--- src/rtl/nport_mem_arbiter_pkg.sv ---
// Shared arbiter types: transaction FSM states and grant-mode constants.
package lc3b_types;

  typedef enum logic [1:0] {
    IDLE,
    ACCESS,
    DONE
  } arb_state_e;

  localparam logic ARB_FIXED = 1'b0;
  localparam logic ARB_RR    = 1'b1;

endpackage

--- src/rtl/nport_mem_arbiter_sel.sv ---
// Grant selection: round-robin search starting after the last granted port,
// or fixed priority with port 0 highest.
module rr_priority_select
  import lc3b_types::*;
#(
  parameter int unsigned NUM_PORTS = 2,
  parameter int unsigned IDX_W     = $clog2(NUM_PORTS)
) (
  input  logic [NUM_PORTS-1:0] i_req,
  input  logic [IDX_W-1:0]     i_last,
  input  logic                 i_mode,
  output logic [NUM_PORTS-1:0] o_grant,
  output logic [IDX_W-1:0]     o_idx,
  output logic                 o_valid
);

  logic [IDX_W-1:0] w_cand;

  always_comb begin
    o_grant = '0;
    o_idx   = '0;
    o_valid = 1'b0;
    w_cand  = '0;
    for (int unsigned i = 0; i < NUM_PORTS; i++) begin
      // Candidate i-th in search order; first requesting candidate wins.
      if (i_mode == ARB_RR) begin
        w_cand = IDX_W'((32'(i_last) + 32'd1 + i) % NUM_PORTS);
      end else begin
        w_cand = IDX_W'(i);
      end
      if (!o_valid && i_req[w_cand]) begin
        o_valid         = 1'b1;
        o_idx           = w_cand;
        o_grant[w_cand] = 1'b1;
      end
    end
  end

endmodule

--- src/rtl/nport_mem_arbiter.sv ---
// N-port cache line arbiter in front of a single physical memory port.
// One transaction at a time: IDLE (arbitrate/latch) -> ACCESS -> DONE.
module nport_mem_arbiter
  import lc3b_types::*;
#(
  parameter int unsigned NUM_PORTS  = 2,
  parameter int unsigned LINE_WIDTH = 128,
  parameter int unsigned ADDR_WIDTH = 16,
  parameter int unsigned RR_MODE    = 1
) (
  input  logic                             clk,
  input  logic                             reset,
  input  logic [NUM_PORTS-1:0]             cli_read,
  input  logic [NUM_PORTS-1:0]             cli_write,
  input  logic [NUM_PORTS*ADDR_WIDTH-1:0]  cli_address,
  input  logic [NUM_PORTS*LINE_WIDTH-1:0]  cli_wdata,
  output logic [NUM_PORTS-1:0]             cli_resp,
  output logic [LINE_WIDTH-1:0]            cli_rdata,
  output logic                             pmem_read,
  output logic                             pmem_write,
  output logic [ADDR_WIDTH-1:0]            pmem_address,
  output logic [LINE_WIDTH-1:0]            pmem_wdata,
  input  logic                             pmem_resp,
  input  logic [LINE_WIDTH-1:0]            pmem_rdata,
  output logic [$clog2(NUM_PORTS)-1:0]     grant_id,
  output logic                             busy
);

  localparam int unsigned IDX_W    = $clog2(NUM_PORTS);
  localparam logic        ARB_MODE = (RR_MODE != 0) ? ARB_RR : ARB_FIXED;

  arb_state_e             r_state;
  arb_state_e             w_next;
  logic [IDX_W-1:0]       r_idx;
  logic [IDX_W-1:0]       r_last;
  logic [NUM_PORTS-1:0]   r_grant;
  logic                   r_write;
  logic [ADDR_WIDTH-1:0]  r_addr;
  logic [LINE_WIDTH-1:0]  r_wdata;

  logic [NUM_PORTS-1:0]   w_req;
  logic [NUM_PORTS-1:0]   w_grant;
  logic [IDX_W-1:0]       w_idx;
  logic                   w_valid;

  assign w_req = cli_read | cli_write;

  rr_priority_select #(
    .NUM_PORTS (NUM_PORTS),
    .IDX_W     (IDX_W)
  ) u_sel (
    .i_req   (w_req),
    .i_last  (r_last),
    .i_mode  (ARB_MODE),
    .o_grant (w_grant),
    .o_idx   (w_idx),
    .o_valid (w_valid)
  );

  always_ff @(posedge clk) begin
    if (reset) begin
      r_state <= IDLE;
    end else begin
      r_state <= w_next;
    end
  end

  // Transaction is captured once in IDLE so the memory side never sees
  // client-side changes made while the access is in flight.
  always_ff @(posedge clk) begin
    if (reset) begin
      r_idx   <= '0;
      r_last  <= IDX_W'(NUM_PORTS - 1);
      r_grant <= '0;
      r_write <= 1'b0;
      r_addr  <= '0;
      r_wdata <= '0;
    end else if (r_state == IDLE && w_valid) begin
      r_idx   <= w_idx;
      r_last  <= w_idx;
      r_grant <= w_grant;
      r_write <= cli_write[w_idx];
      r_addr  <= cli_address[w_idx*ADDR_WIDTH +: ADDR_WIDTH];
      r_wdata <= cli_wdata[w_idx*LINE_WIDTH +: LINE_WIDTH];
    end
  end

  always_comb begin
    w_next     = r_state;
    busy       = 1'b0;
    grant_id   = '0;
    pmem_read  = 1'b0;
    pmem_write = 1'b0;
    cli_resp   = '0;
    unique case (r_state)
      IDLE: begin
        if (w_valid) w_next = ACCESS;
      end
      ACCESS: begin
        busy       = 1'b1;
        grant_id   = r_idx;
        pmem_read  = ~r_write;
        pmem_write = r_write;
        if (pmem_resp) begin
          w_next = DONE;
          // An access abandoned by reset must not complete to the client.
          if (!reset) cli_resp = r_grant;
        end
      end
      DONE: begin
        busy     = 1'b1;
        grant_id = r_idx;
        w_next   = IDLE;
      end
      default: w_next = IDLE;
    endcase
  end

  assign pmem_address = r_addr;
  assign pmem_wdata   = r_wdata;
  assign cli_rdata    = pmem_rdata;

endmodule

--- config.mk ---
export PLATFORM = ihp-sg13g2
export DESIGN_NAME = nport_mem_arbiter
export DESIGN_NICKNAME = d
export VERILOG_FILES = /design/src/rtl/nport_mem_arbiter_pkg.sv /design/src/rtl/nport_mem_arbiter_sel.sv /design/src/rtl/nport_mem_arbiter.sv
export SDC_FILE = /design/constraint.sdc
export NUM_CORES = 1
export LEC_CHECK = 0
export BUFFER_PORTS_ARGS = -buffer_cell sg13g2_buf_2
export CELL_PAD_IN_SITES_DETAIL_PLACEMENT = 0
export CELL_PAD_IN_SITES_GLOBAL_PLACEMENT = 1
export CORE_MARGIN = 18
export CORE_UTILIZATION = 34
export CTS_BUF_LIST = sg13g2_buf_4
export DETAILED_ROUTE_END_ITERATION = 7
export GPL_TIMING_DRIVEN = 0
export PLACE_DENSITY_LB_ADDON = 0.05
export SLEW_MARGIN = 20
export SYNTH_ARGS = -nofsm -noshare
export SYNTH_HDL_FRONTEND = slang
export SYNTH_SLANG_ARGS = --single-unit
export TNS_END_PERCENT = 10
--- constraint.sdc ---
create_clock -name clk -period 1.7 [get_ports clk]
set_input_delay 0.255 -clock clk [delete_from_list [all_inputs] [get_ports clk]]
set_output_delay 0.255 -clock clk [all_outputs]
set_load 0.05 [all_outputs]
--- ihp-sg13g2_excerpts/config.mk ---
# Some lines of ihp-sg13g2/config.mk
# A value set with ?= is a default, which the design's own settings replace.
export DONT_USE_CELLS += \
sg13g2_lgcp_1 \
sg13g2_sighold \
sg13g2_slgcp_1 \
sg13g2_dfrbp_2
export MIN_ROUTING_LAYER    ?= Metal2
export MAX_ROUTING_LAYER    ?= Metal5
--- ihp-sg13g2_excerpts/tech.lef ---
# Some lines of ihp-sg13g2/lef/sg13g2_tech.lef
LAYER Metal1
  TYPE ROUTING ;
  DIRECTION HORIZONTAL ;
  PITCH 0.42 ;
  WIDTH 0.16 ;
END Metal1
LAYER Metal2
  TYPE ROUTING ;
  DIRECTION VERTICAL ;
  PITCH 0.48 ;
  WIDTH 0.20 ;
END Metal2
LAYER Metal3
  TYPE ROUTING ;
  DIRECTION HORIZONTAL ;
  PITCH 0.42 ;
  WIDTH 0.20 ;
END Metal3
LAYER Metal4
  TYPE ROUTING ;
  DIRECTION VERTICAL ;
  PITCH 0.48 ;
  WIDTH 0.20 ;
END Metal4
LAYER Metal5
  TYPE ROUTING ;
  DIRECTION HORIZONTAL ;
  PITCH 0.42 ;
  WIDTH 0.20 ;
END Metal5
# Some lines of ihp-sg13g2/lef/sg13g2_stdcell.lef
SITE CoreSite
  CLASS CORE ;
  SIZE 0.48 BY 3.78 ;
END CoreSite
--- ihp-sg13g2_excerpts/setRC.tcl ---
# Some lines of ihp-sg13g2/setRC.tcl
# kohm/um and pF/um, for estimates until the routed wires are extracted.
set_layer_rc -layer Metal2 -resistance 2.53519E-03 -capacitance 1.69121E-04
set_layer_rc -layer Metal3 -resistance 1.54329E-03 -capacitance 1.82832E-04
set_layer_rc -layer Metal4 -resistance 6.31424E-04 -capacitance 1.66454E-04
set_layer_rc -layer Metal5 -resistance 6.84051E-04 -capacitance 8.57431E-05
set_wire_rc -signal -resistance 2.07259E-03 -capacitance 1.73072E-04
set_wire_rc -clock -resistance 2.48603E-03 -capacitance 1.44812E-04
--- ihp-sg13g2_excerpts/cells.lib ---
/* An excerpt, not the whole library; the values are those that the flow read. Cells: for some kinds
   of gate, the type with the most total area after synthesis of the first run. It also covers part
   of the worst setup path after synthesis of the first run. Some of that path's arcs have their
   delay table, in full. Further tables are examples, with their first few index points only. Other
   cells, attributes and tables are omitted. */
/* ihp-sg13g2/lib/sg13g2_stdcell_typ_1p20V_25C.lib */
library (sg13g2_stdcell_typ_1p20V_25C) {
  delay_model : table_lookup;
  capacitive_load_unit (1,pf);
  leakage_power_unit : "1pW";
  time_unit : "1ns";
  voltage_unit : "1V";
  nom_temperature : 25;
  nom_voltage : 1.2;
  operating_conditions (sg13g2_stdcell_typ_1p20V_25C) {
    process : 1;
    temperature : 25;
    voltage : 1.2;
  }
  lu_table_template (TIMING_DELAY_7x7ds1) {
    variable_1 : input_net_transition;
    variable_2 : total_output_net_capacitance;
  }
  power_lut_template (passive_POWER_7x1ds1) {
    variable_1 : input_transition_time;
  }
  cell (sg13g2_a221oi_1) {
    area : 14.5152;
    cell_leakage_power : 157.856;
    pin (Y) {
      direction : "output";
      function : "!((A1*A2)+(B1*B2)+C1)";
    }
    pin (A1) {
      direction : "input";
      capacitance : 0.00296655;
      rise_capacitance : 0.00294125;
      fall_capacitance : 0.00299185;
    }
    pin (A2) {
      direction : "input";
      capacitance : 0.00300247;
      rise_capacitance : 0.00305076;
      fall_capacitance : 0.00295419;
    }
    pin (B1) {
      direction : "input";
      capacitance : 0.00292453;
      rise_capacitance : 0.00291621;
      fall_capacitance : 0.00293285;
    }
    pin (B2) {
      direction : "input";
      capacitance : 0.00302059;
      rise_capacitance : 0.00308525;
      fall_capacitance : 0.00295594;
    }
    pin (C1) {
      direction : "input";
      capacitance : 0.0028559;
      rise_capacitance : 0.00293337;
      fall_capacitance : 0.00277843;
    }
  }
  cell (sg13g2_and2_1) {
    area : 9.072;
    pin (X) {
      direction : "output";
      function : "(A*B)";
      timing () {
        related_pin : "B";
        timing_sense : positive_unate;
        timing_type : combinational;
        cell_rise (TIMING_DELAY_7x7ds1) {
          index_1 ("0.0186, 0.0966, 0.174, 0.3294, 0.6408, 1.263, 2.5074");
          index_2 ("0.001, 0.0234, 0.039, 0.0648, 0.108, 0.18, 0.3");
          values ( \
            "0.0708644, 0.139707, 0.183297, 0.254913, 0.374553, 0.573992, 0.906072", \
            "0.101782, 0.171414, 0.21506, 0.286705, 0.406499, 0.60576, 0.938076", \
            "0.12286, 0.19369, 0.237393, 0.309169, 0.428788, 0.628273, 0.960245", \
            "0.153264, 0.226618, 0.270243, 0.341977, 0.461873, 0.661303, 0.993491", \
            "0.194895, 0.275986, 0.319144, 0.390797, 0.510158, 0.709518, 1.04161", \
            "0.249501, 0.343695, 0.388548, 0.460117, 0.57928, 0.778562, 1.11102", \
            "0.321032, 0.436225, 0.485923, 0.559083, 0.679413, 0.879465, 1.2122" \
          );
        }
      }
    }
    pin (A) {
      direction : "input";
      capacitance : 0.00254256;
      rise_capacitance : 0.00254437;
      fall_capacitance : 0.00254074;
    }
    pin (B) {
      direction : "input";
      capacitance : 0.00253612;
      rise_capacitance : 0.0025895;
      fall_capacitance : 0.00248274;
    }
  }
  cell (sg13g2_buf_1) {
    area : 7.2576;
    cell_leakage_power : 110.317;
    pin (X) {
      direction : "output";
      function : "A";
    }
    pin (A) {
      direction : "input";
      capacitance : 0.00226339;
      rise_capacitance : 0.00229273;
      fall_capacitance : 0.00223405;
    }
  }
  cell (sg13g2_dfrbpq_1) {
    area : 48.9888;
    cell_leakage_power : 510.516;
    pin (Q) {
      direction : "output";
      function : "IQ";
      timing () {
        related_pin : "CLK";
        timing_sense : non_unate;
        timing_type : rising_edge;
        cell_rise (TIMING_DELAY_7x7ds1) {
          index_1 ("0.0186, 0.0966, 0.174, 0.3294, 0.6408, 1.263, 2.5074");
          index_2 ("0.001, 0.0234, 0.039, 0.0648, 0.108, 0.18, 0.3");
          values ( \
            "0.156312, 0.221556, 0.264872, 0.336742, 0.456284, 0.655461, 0.98727", \
            "0.193883, 0.259702, 0.303134, 0.374646, 0.494267, 0.693571, 1.02603", \
            "0.219552, 0.28525, 0.328671, 0.400172, 0.519756, 0.718981, 1.05283", \
            "0.258003, 0.323679, 0.367198, 0.438686, 0.558207, 0.75734, 1.0894", \
            "0.313349, 0.378983, 0.422406, 0.494019, 0.613563, 0.812697, 1.14462", \
            "0.389671, 0.455303, 0.498808, 0.570266, 0.689911, 0.889149, 1.22102", \
            "0.492522, 0.55849, 0.601935, 0.673454, 0.793027, 0.992345, 1.32417" \
          );
        }
      }
    }
    pin (CLK) {
      direction : "input";
      capacitance : 0.00276968;
      rise_capacitance : 0.00296935;
      fall_capacitance : 0.00253673;
      internal_power () {
        rise_power (passive_POWER_7x1ds1) {
          index_1 ("0.0186, 0.0966");
          values ( \
            "0.0110468, 0.0106605" \
          );
        }
      }
    }
    pin (D) {
      direction : "input";
      capacitance : 0.00141962;
      rise_capacitance : 0.00140953;
      fall_capacitance : 0.00142972;
    }
    pin (RESET_B) {
      direction : "input";
      capacitance : 0.00508666;
      rise_capacitance : 0.00509659;
      fall_capacitance : 0.00507838;
    }
    ff (IQ,IQN) {
      clear : "RESET_B'";
      clocked_on : "CLK";
      next_state : "D";
    }
  }
  cell (sg13g2_nand2_1) {
    area : 7.2576;
    cell_leakage_power : 81.2456;
    pin (Y) {
      direction : "output";
      function : "!(A*B)";
    }
    pin (A) {
      direction : "input";
      capacitance : 0.00288593;
      rise_capacitance : 0.00292764;
      fall_capacitance : 0.00284422;
    }
    pin (B) {
      direction : "input";
      capacitance : 0.00297812;
      rise_capacitance : 0.00309603;
      fall_capacitance : 0.0028602;
    }
  }
}
---- After elaboration in Yosys (flattened, before gate mapping) ----
Cells that the tools add are included.
operators by class
  reduce and logical (&&, ||, !) cells .... 8
  muxes and demuxes ....................... 26
  $add $sub $neg .......................... 2
  shifts and indexed selects .............. 2
  order comparisons ....................... 5
  equal/unequal tests ..................... 4
  bitwise operators ....................... 3
operator list
  cell                                                         number
  variable part select 256 x 9 -> 128 bit                      1
  variable part select 32 x 6 -> 16 bit                        1
  two-way mux 1 bit                                            16
  two-way mux 2 bit                                            7
  less-than comparator 1 x 2 -> 1 bit (second input constant)  3
  logical AND 1 bit                                            4
  != test 2 bit (second input constant)                        2
  OR 2 bit                                                     2
  case mux 2 bit (2 select lines)                              1
  adder 1 bit (second input constant)                          2
  demux 1 bit (select 1 bit)                                   2
  == test 2 x 1 -> 1 bit (second input constant)               1
  == test 2 bit (second input constant)                        1
  greater-or-equal comparator 1 bit (second input constant)    2
  logical NOT 2 bit                                            1
  AND reduction 2 bit                                          1
  OR reduction 2 bit                                           1
  logical NOT 1 bit                                            1
  inverter 1 bit                                               1
storage, ports and cells
  input port bits ......................... 423
  register bits after elaboration ......... 151
  output and inout port bits .............. 278

---- Longest topological paths before layout ----
Gate-level depths: netlist of the first run.
  depth after elaboration ................. 9
  gate-level depth with buffers ........... 7
  mapped depth without buffers ............ 4

---- Cells and area by module ----
Synthesis of the first run repeated with hierarchy kept, for this count alone.
second synthesis, totals
  cells, all modules ...................... 965
  area total of the unflattened synthesis .. 15823.4 sq um
modules (own cells, without submodules)
  module              times used  area an instance (sq um)  cells each
  nport_mem_arbiter   1           15761.7                   958
  rr_priority_select  1           61.7                      7

---- Worst setup path before layout of the first run ----
No wires, ideal clock.
  path kind ............................... register to output
  start point ............................. reg r_state[1]
  end point ............................... out grant_id
  setup slack ............................. 0.543 ns
  data required time ...................... 1.445 ns
  data arrival time ....................... 0.902 ns
  cell stages (with the launch flop) ...... 3
  cells stage by stage .................... dfrbpq_1 > xor2_1 > and2_1
between the ends
  longest elaborated chain between the ends .. 3
  elaborated cells on any way between the ends .. 4
  classes of those cells .................. 2 x eq/ne; 1 x mux; 1 x reduce/logical
RTL lines
  item                                                            line                     source
  from (decl)                                                     nport_mem_arbiter.sv:32  arb_state_e r_state;
  from (signal assigned)                                          nport_mem_arbiter.sv:64  r_state <= w_next;
  == test 2 x 1 -> 1 bit / == test 2 bit (equally long branches)  nport_mem_arbiter.sv:95  unique case (r_state)
  OR reduction 2 bit (no source line) *                           -
  two-way mux 1 bit *                                             nport_mem_arbiter.sv:95
  to (decl)                                                       nport_mem_arbiter.sv:25  output logic [$clog2(NUM_PORTS)-1:0] grant_id,
Mark *: on every way between the ends. The rest lies on a longest branch, timed or not.

---- Worst setup path in the final report of the first run ----
  start point ............................. reg r_last
  end point ............................... reg r_wdata[25], in the netlist pmem_wdata[25]
between the ends
  longest elaborated chain between the ends .. 8
  elaborated cells on any way between the ends .. 14
  classes of those cells .................. 2 x add/sub; 1 x shift; 8 x mux; 3 x reduce/logical
RTL lines
  item                                                                                 line                                              source
  from (decl)                                                                          nport_mem_arbiter.sv:35                           logic [IDX_W-1:0] r_last;
  from (signal assigned)                                                               nport_mem_arbiter.sv:73                           r_last <= IDX_W'(NUM_PORTS - 1);
  from (signal assigned)                                                               nport_mem_arbiter.sv:80                           r_last <= w_idx;
  adder 1 bit *                                                                        nport_mem_arbiter_sel.sv:27                       w_cand = IDX_W'((32'(i_last) + 32'd1 + i) % NUM_PORTS);
  two-way mux 1 bit (implied by the code) (2 in a row)                                 nport_mem_arbiter_sel.sv:31                       if (!o_valid && i_req[w_cand]) begin
  two-way mux 1 bit                                                                    nport_mem_arbiter_sel.sv:31
  logical NOT 1 bit                                                                    nport_mem_arbiter_sel.sv:31
  logical AND 1 bit                                                                    nport_mem_arbiter_sel.sv:31
  two-way mux 1 bit                                                                    nport_mem_arbiter_sel.sv:31
  variable part select 256 x 9 -> 128 bit / logical AND 1 bit (equally long branches)  nport_mem_arbiter.sv:84, nport_mem_arbiter.sv:78
  to (signal assigned)                                                                 nport_mem_arbiter.sv:84                           r_wdata <= cli_wdata[w_idx*LINE_WIDTH +: LINE_WIDTH];
  to (decl)                                                                            nport_mem_arbiter.sv:39                           logic [LINE_WIDTH-1:0] r_wdata;
Mark *: on every way between the ends. The rest lies on a longest branch, timed or not. The select of a mux whose other input is x is not followed.
A chain may end at the register's enable or synchronous reset.

---- Use of the excerpt's cells after synthesis of the first run ----
cells by type
  cell type         number  total area (sq um)
  dfrbpq_1          150     7348.3
  a221oi_1          146     2119.2
  buf_1             152     1103.2
  nand2_1           145     1052.4
  and2_1            4       36.3
  other types (17)  373     4091.4
  total             970     15750.8

---- Slew, load and delay along the worst setup path after synthesis of the first run ----
No wires, ideal clock.
start of the path
  path kind ............................... register to output
  launch clock arrival .................... 0.0000 ns
arc by arc
  cell type  pins    edges       input slew (ns)  fanout  load capacitance (pF)  arc delay (ns)  output arrival (ns)
  dfrbpq_1   CLK->Q  rise->rise  0.0000           3       0.0138                 0.1847          0.1847
  xor2_1     A->X    rise->rise  0.0664           2       0.0526                 0.3969          0.5816
  and2_1     B->X    rise->rise  0.4554           1       0.0500                 0.3206          0.9022
end of the path
  data arrival time ....................... 0.9022 ns
  data required time ...................... 1.4450 ns
  setup slack ............................. 0.5428 ns

==> impl_metrics.json, run 1 <==
{
  "hold_ep": "pmem_wdata[34]$_SDFFE_PP0P_",
  "run_status": "complete, but fails checks",
  "placementRows": 56,
  "hold_viol": 0,
  "path_clk_slew_ps": 40,
  "finalSetupViolCount": 0,
  "numPlacedInstances": 1770,
  "antenna_violations_before_repair": 0,
  "clk-insertion-delay-late_ps": 400,
  "r2r_cells": 9,
  "portBuffers": 571,
  "clock_tree.buffer_depth": 3,
  "yosysSeqAreaShare_pct": 46.65,
  "critical_path.reg2reg.startpoint": "r_last$_SDFFE_PP1P_",
  "syn-instance-count": 970,
  "synth.top_cells.by_area": "sg13g2_dfrbpq_1, sg13g2_a221oi_1, sg13g2_a21oi_2, sg13g2_buf_1, sg13g2_nand2_1",
  "synth_top_area_share_pct": 46.65,
  "dieHeight_um": 251.2,
  "synth-main-ff-cell": "sg13g2_dfrbpq_1",
  "timing_max_transition_violations_final": 0,
  "avgViaCountPerCell": 5.065,
  "warnings_synthesis": 1,
  "clock-skew-final_ps": 8.567,
  "synth.avg_cell_area_um2": 16.24,
  "yosys.cell_count.top_type": "sg13g2_buf_1",
  "avgRoutedWirePerCell_um": 31.90,
  "critPathMaxFanout": 8,
  "crit_required_ps": 1960,
  "final_cycle_utilization_of_the_critical_path_pct": 92.82,
  "setup.worst_path.start": "r_last$_SDFFE_PP1P_",
  "tightestPinTransition_ps": 288.1,
  "clock-sinks": 150,
  "detailroute.wirelength.metal4_mm": 1.146,
  "grt_overflow_total": 0,
  "worstHoldPathType": "input port to flop",
  "synthTopCellsByCount": "sg13g2_buf_1, sg13g2_dfrbpq_1, sg13g2_inv_1",
  "cp_data_arrival_time_ps": 1830,
  "finalWorstPathRequiredPeriod_ps": 1578,
  "metal2Wirelength_mm": 31.14,
  "design.core.area_mm2": 0.04542,
  "tritoncts": "built",
  "fp.dieW_um": 251.2,
  "rsz_0062_raised_after_global_routing": "false",
  "worstSetupPathType": "flop to flop",
  "fin_nets": 2320,
  "hold_depth": 3,
  "initialDrtViolationCount": 467,
  "post_synth_num_cell_types": 22,
  "tap_cells": 0,
  "start_util_pct": 34.68,
  "cts_inserted_buffers": 49,
  "endpoint_kind": "flop",
  "rrSetupSlack_ps": 120,
  "regArea_mm2": 0.007348,
  "gpl_wtd_cong": 0.6861,
  "dp_hpwl_mm": 51.45,
  "cts.htree.levels": 5,
  "power.leakage_uw": 1.455,
  "clockRootBuffer": "sg13g2_buf_4",
  "drc": 0,
  "post_synth_instance_area_mm2": 0.01575,
  "grt_max_degree": 17,
  "fp.dieArea_mm2": 0.06312,
  "grt_first_pass_wirelength_mm": 81.84,
  "postCtsSetupBuffers": 0,
  "hold_path_startpoint": "cli_wdata[34]",
  "drv_fanout": 1,
  "max_freq_ghz": 0.6337,
  "routed-wl-metal3_mm": 28.47,
  "layout.core_utilization_pct": 54.23,
  "total_of_max_cap_violations": 0,
  "globalRouteTotalUtil_pct": 11.91,
  "via_count": 9649,
  "irDropWorstVdd_mv": 22.09,
  "drtPass1Iterations": 6,
  "share_of_final_layout_standard_cells_stronger_than_drive_strength_1_pct": 41.73,
  "worst_setup_path_start_kind": "flop",
  "layout.cells.non_filler": 1905,
  "yosys.area.top_type": "sg13g2_dfrbpq_1",
  "r2r_end": "pmem_wdata[25]$_SDFFE_PP0P_",
  "filler_cell_count": 2706,
  "power.density_mw_per_mm2": 442.3,
  "synth_seq_cells": 150,
  "failing_checks": "max-fanout violations",
  "antenna_cells_inserted": 0,
  "wirelength_mm": 60.77,
  "detail-route-antenna-nets": 0,
  "first_global_vias": 10190,
  "ioPinCount": 701,
  "layout_overhead_on_the_synthesized_area_pct": 56.39,
  "timing.slew.headroom_pct": 88.51,
  "multi_input_comb_area_mm2": 0.005245
}
==> worst max-delay path, cell delays in order, from the launching register on <==
cell	delay, ps
sg13g2_dfrbpq_1	210
sg13g2_o21ai_1	60
sg13g2_and2_1	110
sg13g2_buf_2	100
sg13g2_buf_8	90
sg13g2_buf_2	220
sg13g2_buf_8	140
sg13g2_buf_1	240
sg13g2_a21oi_2	110
sg13g2_a221oi_1	140
==> layout by cell type, fill, tap and decap left out, drive strengths merged <==
cell / Yosys / final
nor2: 5 / 5
xor2: 1 / 1
and2: 4 / 4
a221oi: 146 / 146
o21ai: 4 / 4
buf: 211 / 911
tiehi: 1 / 150
dfrbpq: 150 / 150
nor3: 1 / 1
inv: 149 / 159
nand2b: 2 / 2
or2: 2 / 2
a22oi: 1 / 1
a21oi: 147 / 147
nand2: 145 / 145
nand3b: 1 / 1
dlygate4sd3: 0 / 76
==> worst max-delay path by stage <==
stage	to	slack, ps	depth (start not counted)
finish	pmem_wdata[25]$_SDFFE_PP0P_	120	9
global route	pmem_wdata[24]$_SDFFE_PP0P_	2	9
CTS	pmem_wdata[51]$_SDFFE_PP0P_	7	9
detailed placement	pmem_wdata[7]$_SDFFE_PP0P_	-480	10
global placement	pmem_wdata[119]$_SDFFE_PP0P_	410	4
floorplan	grant_id	540	2
==> layout make-up <==
class / instances / share of cell area (%)
Buffer: 211 / 9.495
Timing Repair Buffer: 727 / 28.56
Sequential cell: 150 / 29.83
Tie cell: 150 / 4.420
Inverter: 149 / 3.293
Multi-Input combinational cell: 459 / 21.29
Clock inverter: 10 / 0.2210
Clock buffer: 49 / 2.887
==> registers in the layout (all words and copies together), names as in the netlist <==
name,count
pmem_address,16
pmem_wdata,128
r_grant,1
r_idx,1
r_last,1
r_state,2
r_write,1
==> per-layer routing <==
metal	vias up	share of wire (%)	GRT usage, %
Metal1	5024	-	-
Metal2	4468	51	27.89
Metal3	153	47	20.38
Metal4	4	1.9	0.04137
Metal5	-	0.033	0
==> through the flow <==
stage,area [um2],setup WS (ps),total power [uW],setup TNS [ps],hold WS (ps)
floorplan,16830,542.8,7594,0,280.8
global placement,22010,409.5,8640,0,291.7
detailed placement,22590,-476.8,8787,-38310,290.6
CTS,23370,7.301,10820,0,2.197
global route,24630,1.573,11360,0,-2.267
finish,24630,122.0,10890,0,34.78
==> power breakdown <==
part,switching (uW),internal (uW)
combinational,2130,1260
sequential,134,5300
clock,990,1070
total,3250,7640
==> timing repair <==
item / in CTS / in global routing
setup endpoints to repair: 98 / 76
hold buffers: 0 / 76
gates resized for setup: 4 / 12
endpoints found under the hold margin: 0 / 76
==> cells by family (layout without fill, tap and decap cells) <==
family	count (synthesis)	after routing	share of synthesized area, %
buffers and inverters	360	1146	20.00
AO/OA/AOI/OAI	298	298	25.68
AND/OR/NAND/NOR	160	160	7.534
flip-flops	150	150	46.65
other	1	150	0.04608
XOR/XNOR	1	1	0.09216
(Power assumes the default switching activity.)
==> run 2: changes to the inputs <==
--- a/config.mk
+++ b/config.mk
@@ -5,11 +5,12 @@
 export SDC_FILE = /design/constraint.sdc
 export NUM_CORES = 1
 export LEC_CHECK = 0
+export ABC_AREA = 1
 export BUFFER_PORTS_ARGS = -buffer_cell sg13g2_buf_2
 export CELL_PAD_IN_SITES_DETAIL_PLACEMENT = 0
 export CELL_PAD_IN_SITES_GLOBAL_PLACEMENT = 1
 export CORE_MARGIN = 18
-export CORE_UTILIZATION = 34
+export CORE_UTILIZATION = 36
 export CTS_BUF_LIST = sg13g2_buf_4
 export DETAILED_ROUTE_END_ITERATION = 7
 export GPL_TIMING_DRIVEN = 0
==> run 2 against run 1 <==
Net effect:
- clock-buffer cell count unchanged
- wire length is 6.9% higher
- register-to-register slack about the same
- clock power about the same
- final area grew 7.1%
- critical endpoint is now pmem_wdata[52]$_SDFFE_PP0P_
- worst hold slack improved by 35 ps
- fmax barely moved
- the run still ends with max-fanout violations unresolved
==> impl_metrics.json, run 2 <==
{
  "tritoncts": "built",
  "post-layout-total-power_uw": 11160,
  "synth-main-ff-cell": "sg13g2_dfrbpq_1",
  "worstPathCellList": "nor2b_2 > buf_8 > buf_4 > buf_8 > buf_2 > buf_8 > buf_1 > nor3_1 > nor3_1 > nor2b_1",
  "numPlacedInstances": 2237,
  "syn-instance-count": 1421,
  "tap_cells": 0,
  "timing_max_transition_violations_final": 0,
  "final_cycle_utilization_of_the_critical_path_pct": 92.81,
  "postCtsSetupBuffers": 0,
  "grt_overflow_total": 0,
  "finalWorstPathRequiredPeriod_ps": 1578,
  "post_synth_instance_area_mm2": 0.01862,
  "grt_max_degree": 17,
  "layout.cells.non_filler": 2296,
  "layout_commonest_cell": "sg13g2_buf_2",
  "warnings_synthesis": 1,
  "synth.top_cells.by_area": "sg13g2_dfrbpq_1, sg13g2_nor2b_1, sg13g2_nor3_1, sg13g2_inv_1, sg13g2_buf_1",
  "fin_nets": 2711,
  "worstSetupPathType": "flop to flop",
  "first_global_vias": 12090,
  "globalRouteTotalUtil_pct": 11.84,
  "grt_first_pass_wirelength_mm": 91.03,
  "yosysSeqAreaShare_pct": 39.47,
  "start_util_pct": 36.77,
  "failing_checks": "max-fanout violations",
  "drv_fanout": 1,
  "detail-route-antenna-nets": 0,
  "avgRoutedWirePerCell_um": 28.30,
  "tightestPinTransition_ps": 386.3,
  "clockRootBuffer": "sg13g2_buf_4",
  "fp.dieArea_mm2": 0.06938,
  "finalSetupViolCount": 0,
  "path_clk_slew_ps": 50,
  "run_status": "complete, but fails checks",
  "antenna_violations_before_repair": 0,
  "ioPinCount": 701,
  "share_of_final_layout_standard_cells_stronger_than_drive_strength_1_pct": 34.41,
  "clk-insertion-delay-late_ps": 400,
  "cp_data_arrival_time_ps": 1850,
  "placementRows": 59,
  "hold_viol": 0,
  "portBuffers": 571,
  "post_synth_num_cell_types": 22,
  "drc": 0,
  "power.leakage_uw": 1.646,
  "synthTopCellsByCount": "sg13g2_inv_1, sg13g2_nor2b_1, sg13g2_nor3_1",
  "yosys.cell_count.top_type": "sg13g2_inv_1",
  "synth_seq_cells": 150,
  "worstHoldPathType": "input port to flop",
  "layout_overhead_on_the_synthesized_area_pct": 41.66,
  "layout_common_cells": "sg13g2_buf_2, sg13g2_inv_1, sg13g2_nor3_1, sg13g2_nor2b_1, sg13g2_buf_1",
  "timing.slew.headroom_pct": 84.59,
  "crit_required_ps": 1980,
  "synth.avg_cell_area_um2": 13.10,
  "synth_top_area_share_pct": 39.47,
  "dp_hpwl_mm": 55.55,
  "slowest_stage_delay_cp_ps": 210,
  "initialDrtViolationCount": 537,
  "cts.htree.levels": 5,
  "critPathMaxFanout": 8,
  "fp.dieW_um": 263.4,
  "rsz_0062_raised_after_global_routing": "false",
  "timing.critical_path.slowest_stage_cell": "sg13g2_dfrbpq_1",
  "worst_setup_path_start_kind": "flop",
  "max_freq_ghz": 0.6338,
  "avgViaCountPerCell": 4.827,
  "cts_inserted_buffers": 49,
  "clock_tree.buffer_depth": 3,
  "gpl_wtd_cong": 0.6702,
  "crit_path_frequent_cell": "sg13g2_buf_8",
  "irDropWorstVdd_mv": 7.150,
  "design.core.area_mm2": 0.05063,
  "clock-sinks": 150,
  "largest_register_ffs": 128,
  "total_of_max_cap_violations": 0,
  "yosys.area.top_type": "sg13g2_dfrbpq_1",
  "power.density_mw_per_mm2": 423.1,
  "drtPass1Iterations": 4,
  "dieHeight_um": 263.4,
  "clock-skew-final_ps": 13.09,
  "endpoint_kind": "flop",
  "antenna_cells_inserted": 0,
  "wirelength_mm": 64.99,
  "via_count": 11080
}
==> run 2: cell type report <==
| cell class | count | area [um2] |
|---|---|---|
| inverters | 294 | 1602 |
| clock buffers | 49 | 711.2 |
| clock inverters | 10 | 54.43 |
| plain buffers | 226 | 2504 |
| flip-flops and latches | 150 | 7348 |
| fillers | 3169 | 24260 |
| repair buffers | 667 | 5910 |
| tie cells | 150 | 1089 |
| multi-input cells | 750 | 7156 |
==> run 2: worst paths after layout <==
check                        from                          end  slack, ps  cells past startpoint
min                     pmem_resp      r_state[1]$_SDFFE_PP0P_         70                      3
max           r_last$_SDFFE_PP1P_  pmem_wdata[52]$_SDFFE_PP0P_        120                     10
min reg2reg  r_write$_SDFFE_PP0P_         r_write$_SDFFE_PP0P_        340                      2
max reg2reg   r_last$_SDFFE_PP1P_  pmem_wdata[52]$_SDFFE_PP0P_        120                     10
==> run 2: worst max-delay path, delay by kind of cell (launching register included) <==
family	cells	cell delay, ps
and+or+nand+nor	4	430
DFF	1	210
buffers and inverters	6	810
==> run 2: metal layers <==
layer	GRT usage, %	up-vias	routed length (um)
Metal1	-	5956	-
Metal2	28.14	4977	33890
Metal3	19.93	150	29930
Metal4	0.08703	0	1164
Metal5	0	-	0
==> run 2: kinds of logic (layout without fill, tap and decap cells) <==
kind of cell / Yosys count / after routing / share of synthesized area (%)
AND/OR/NAND/NOR: 599 / 599 / 29.91
buffers and inverters: 520 / 1246 / 22.05
AO/OA/AOI/OAI: 151 / 151 / 8.527
flip-flops: 150 / 150 / 39.47
other: 1 / 150 / 0.03898
==> run 2: report_power, final <==
part | switching, uW | internal, uW
clock network | 976 | 1070
registers | 132 | 5310
logic | 2270 | 1400
==> run 2: metrics by stage <==
| stage | instance area, um2 | hold slack, ps | setup TNS [ps] | setup slack [ps] | util, % |
|---|---|---|---|---|---|
| 5_1_grt | 26370 | 32.18 | 0 | 6.186 | 52.09 |
| 3_3_place_gp | 24880 | 317.3 | 0 | 439.5 | 49.13 |
| 6_report | 26370 | 69.50 | 0 | 122.3 | 52.09 |
| 3_5_place_dp | 25580 | 334.8 | -35220 | -498.7 | 50.51 |
| 2_1_floorplan | 19700 | 289.4 | 0 | 632.4 | - |
| 4_1_cts | 26350 | 41.70 | 0 | 2.272 | 52.04 |
==> run 2: what timing repair did <==
action,CTS,global route
gates resized for setup,4,8
setup endpoints to repair,62,82
hold buffers,0,0
==> run 3: changes to the inputs <==
--- a/config.mk
+++ b/config.mk
@@ -9,13 +9,13 @@
 export BUFFER_PORTS_ARGS = -buffer_cell sg13g2_buf_2
 export CELL_PAD_IN_SITES_DETAIL_PLACEMENT = 0
 export CELL_PAD_IN_SITES_GLOBAL_PLACEMENT = 1
-export CORE_MARGIN = 18
 export CORE_UTILIZATION = 36
 export CTS_BUF_LIST = sg13g2_buf_4
 export DETAILED_ROUTE_END_ITERATION = 7
 export GPL_TIMING_DRIVEN = 0
+export MAX_ROUTING_LAYER = Metal4
 export PLACE_DENSITY_LB_ADDON = 0.05
-export SLEW_MARGIN = 20
+export SLEW_MARGIN = 10
 export SYNTH_ARGS = -nofsm -noshare
 export SYNTH_HDL_FRONTEND = slang
 export SYNTH_SLANG_ARGS = --single-unit
==> run 3 against run 2 <==
Net effect:
- the run still ends with max-fanout violations unresolved
- worst hold slack got worse by 1.7 ps
- cell count did not move
- critical path depth stayed put
- power barely moved
- final area is essentially flat
- critical path type unchanged
- highest routed layer unchanged
==> impl_metrics.json, run 3 (synthesized netlist as in run 2, its figures left out) <==
{
  "regArea_mm2": 0.007348,
  "slowest_stage_delay_cp_ps": 210,
  "cp_data_arrival_time_ps": 1830,
  "ioPinCount": 701,
  "worstHoldPathType": "input port to flop",
  "placementRows": 59,
  "run_status": "complete, but fails checks",
  "first_global_vias": 12030,
  "finalWorstPathRequiredPeriod_ps": 1552,
  "antenna_cells_inserted": 0,
  "power.density_mw_per_mm2": 423.0,
  "tightestPinTransition_ps": 287.8,
  "timing.critical_path.slowest_stage_cell": "sg13g2_dfrbpq_1",
  "grt_max_degree": 17,
  "wirelength_mm": 64.56,
  "crit_path_frequent_cell": "sg13g2_buf_8",
  "fp.dieW_um": 262.4,
  "avgViaCountPerCell": 4.827,
  "clock_tree.buffer_depth": 3,
  "drtPass1Iterations": 4,
  "drc": 0,
  "max_freq_ghz": 0.6443,
  "antenna_violations_before_repair": 0,
  "tritoncts": "built",
  "layout_overhead_on_the_synthesized_area_pct": 41.72,
  "dp_hpwl_mm": 55.28,
  "via_count": 11080,
  "final_cycle_utilization_of_the_critical_path_pct": 91.30,
  "clockRootBuffer": "sg13g2_buf_4",
  "rsz_0062_raised_after_global_routing": "false",
  "largest_register_ffs": 128,
  "dpl-instance-area_mm2": 0.02558,
  "design.core.area_mm2": 0.05063,
  "avgRoutedWirePerCell_um": 28.12,
  "finalInstanceArea_mm2": 0.02639,
  "cts.htree.levels": 5,
  "globalRouteTotalUtil_pct": 16.51,
  "dieHeight_um": 262.4,
  "start_util_pct": 36.77,
  "filler_cell_count": 3175,
  "power.leakage_uw": 1.641,
  "path_clk_slew_ps": 40,
  "cts_inserted_buffers": 49,
  "holdWs_ps": 67.83,
  "fp.dieArea_mm2": 0.06886,
  "drv_fanout": 1,
  "critPathMaxFanout": 8,
  "worst_setup_path_start_kind": "flop",
  "share_of_final_layout_standard_cells_stronger_than_drive_strength_1_pct": 34.41,
  "setup.worst_path.start": "r_last$_SDFFE_PP1P_",
  "tap_cells": 0,
  "worstSetupPathType": "flop to flop",
  "clock-skew-final_ps": 7.603,
  "hold_path_startpoint": "pmem_resp",
  "total_of_max_cap_violations": 0,
  "detail-route-antenna-nets": 0,
  "gpl_wtd_cong": 0.8499,
  "multi_input_comb_area_mm2": 0.007163,
  "worstPathCellList": "nor2b_2 > buf_8 > buf_4 > buf_8 > buf_4 > buf_8 > buf_1 > nor3_1 > nor3_1 > nor2b_1",
  "endpoint_kind": "flop",
  "grt_first_pass_wirelength_mm": 91.30,
  "fin_nets": 2711,
  "layout_commonest_cell": "sg13g2_buf_2",
  "portBuffers": 571,
  "layout_common_cells": "sg13g2_buf_2, sg13g2_inv_1, sg13g2_nor2b_1, sg13g2_nor3_1, sg13g2_buf_1",
  "clock-sinks": 150,
  "initialDrtViolationCount": 490,
  "timing.slew.headroom_pct": 88.52,
  "critical_path.reg2reg.startpoint": "r_last$_SDFFE_PP1P_",
  "grt_overflow_total": 0,
  "crit_required_ps": 1980,
  "finalSetupViolCount": 0,
  "post-layout-total-power_uw": 11160,
  "failing_checks": "max-fanout violations",
  "timing_max_transition_violations_final": 0,
  "clk-insertion-delay-late_ps": 400,
  "hold_viol": 0,
  "irDropWorstVdd_mv": 7.537
}
-- run 3: layer usage --
metal / up-vias / track usage (%) / routed length (um)
Metal1: 5957 / - / -
Metal4: 0 / 0.2502 / 1796
Metal5: - / - / 0
Metal3: 187 / 20.06 / 29980
Metal2: 4939 / 28.27 / 32790
-- run 3: critical path, delay by kind of cell, from the launching register on --
family | cells | cell delay [ps]
simple gates | 4 | 440
buf+inv | 6 | 760
flops | 1 | 210
-- run 3: layout make-up --
cell class	count	share of cell area [%]
clock inverter	10	0.2063
buffer	226	9.490
tie	150	4.126
timing repair buffer	667	22.41
clock buffer	49	2.696
sequential	150	27.85
inverter	294	6.072
multi-input combinational	750	27.15
-- run 3: what timing repair did --
item,4_1_cts,5_1_grt
setup endpoints to repair,60,80
setup buffers,0,0
gates resized for setup,5,8
hold buffers,0,0
-- run 3: worst paths after layout --
kind | endpoint | slack [ps] | depth (start not counted)
setup / recovery | pmem_wdata[66]$_SDFFE_PP0P_ | 150 | 10
hold / removal | r_state[1]$_SDFFE_PP0P_ | 70 | 3
setup reg to reg | pmem_wdata[66]$_SDFFE_PP0P_ | 150 | 10
hold reg to reg | r_idx$_SDFFE_PP0P_ | 330 | 2
-- run 3: power by group --
| part | total [uW] | internal, uW | switching (uW) |
|---|---|---|---|
| logic | 3670 | 1400 | 2270 |
| clock network | 2050 | 1070 | 978 |
| registers | 5440 | 5310 | 131 |
| total | 11200 | 7780 | 3380 |
-- run 3: through the flow --
stage | utilization, % | setup WS, ps | TNS (ps) | cells
3_3_place_gp | 49.13 | 417.9 | 0 | 2141
4_1_cts | 52.05 | 5.859 | 0 | 2296
5_1_grt | 52.11 | 44.79 | 0 | 2296
6_report | 52.11 | 147.9 | 0 | 2296
2_1_floorplan | - | 632.4 | 0 | 1570
3_5_place_dp | 50.51 | -473.1 | -31890 | 2237
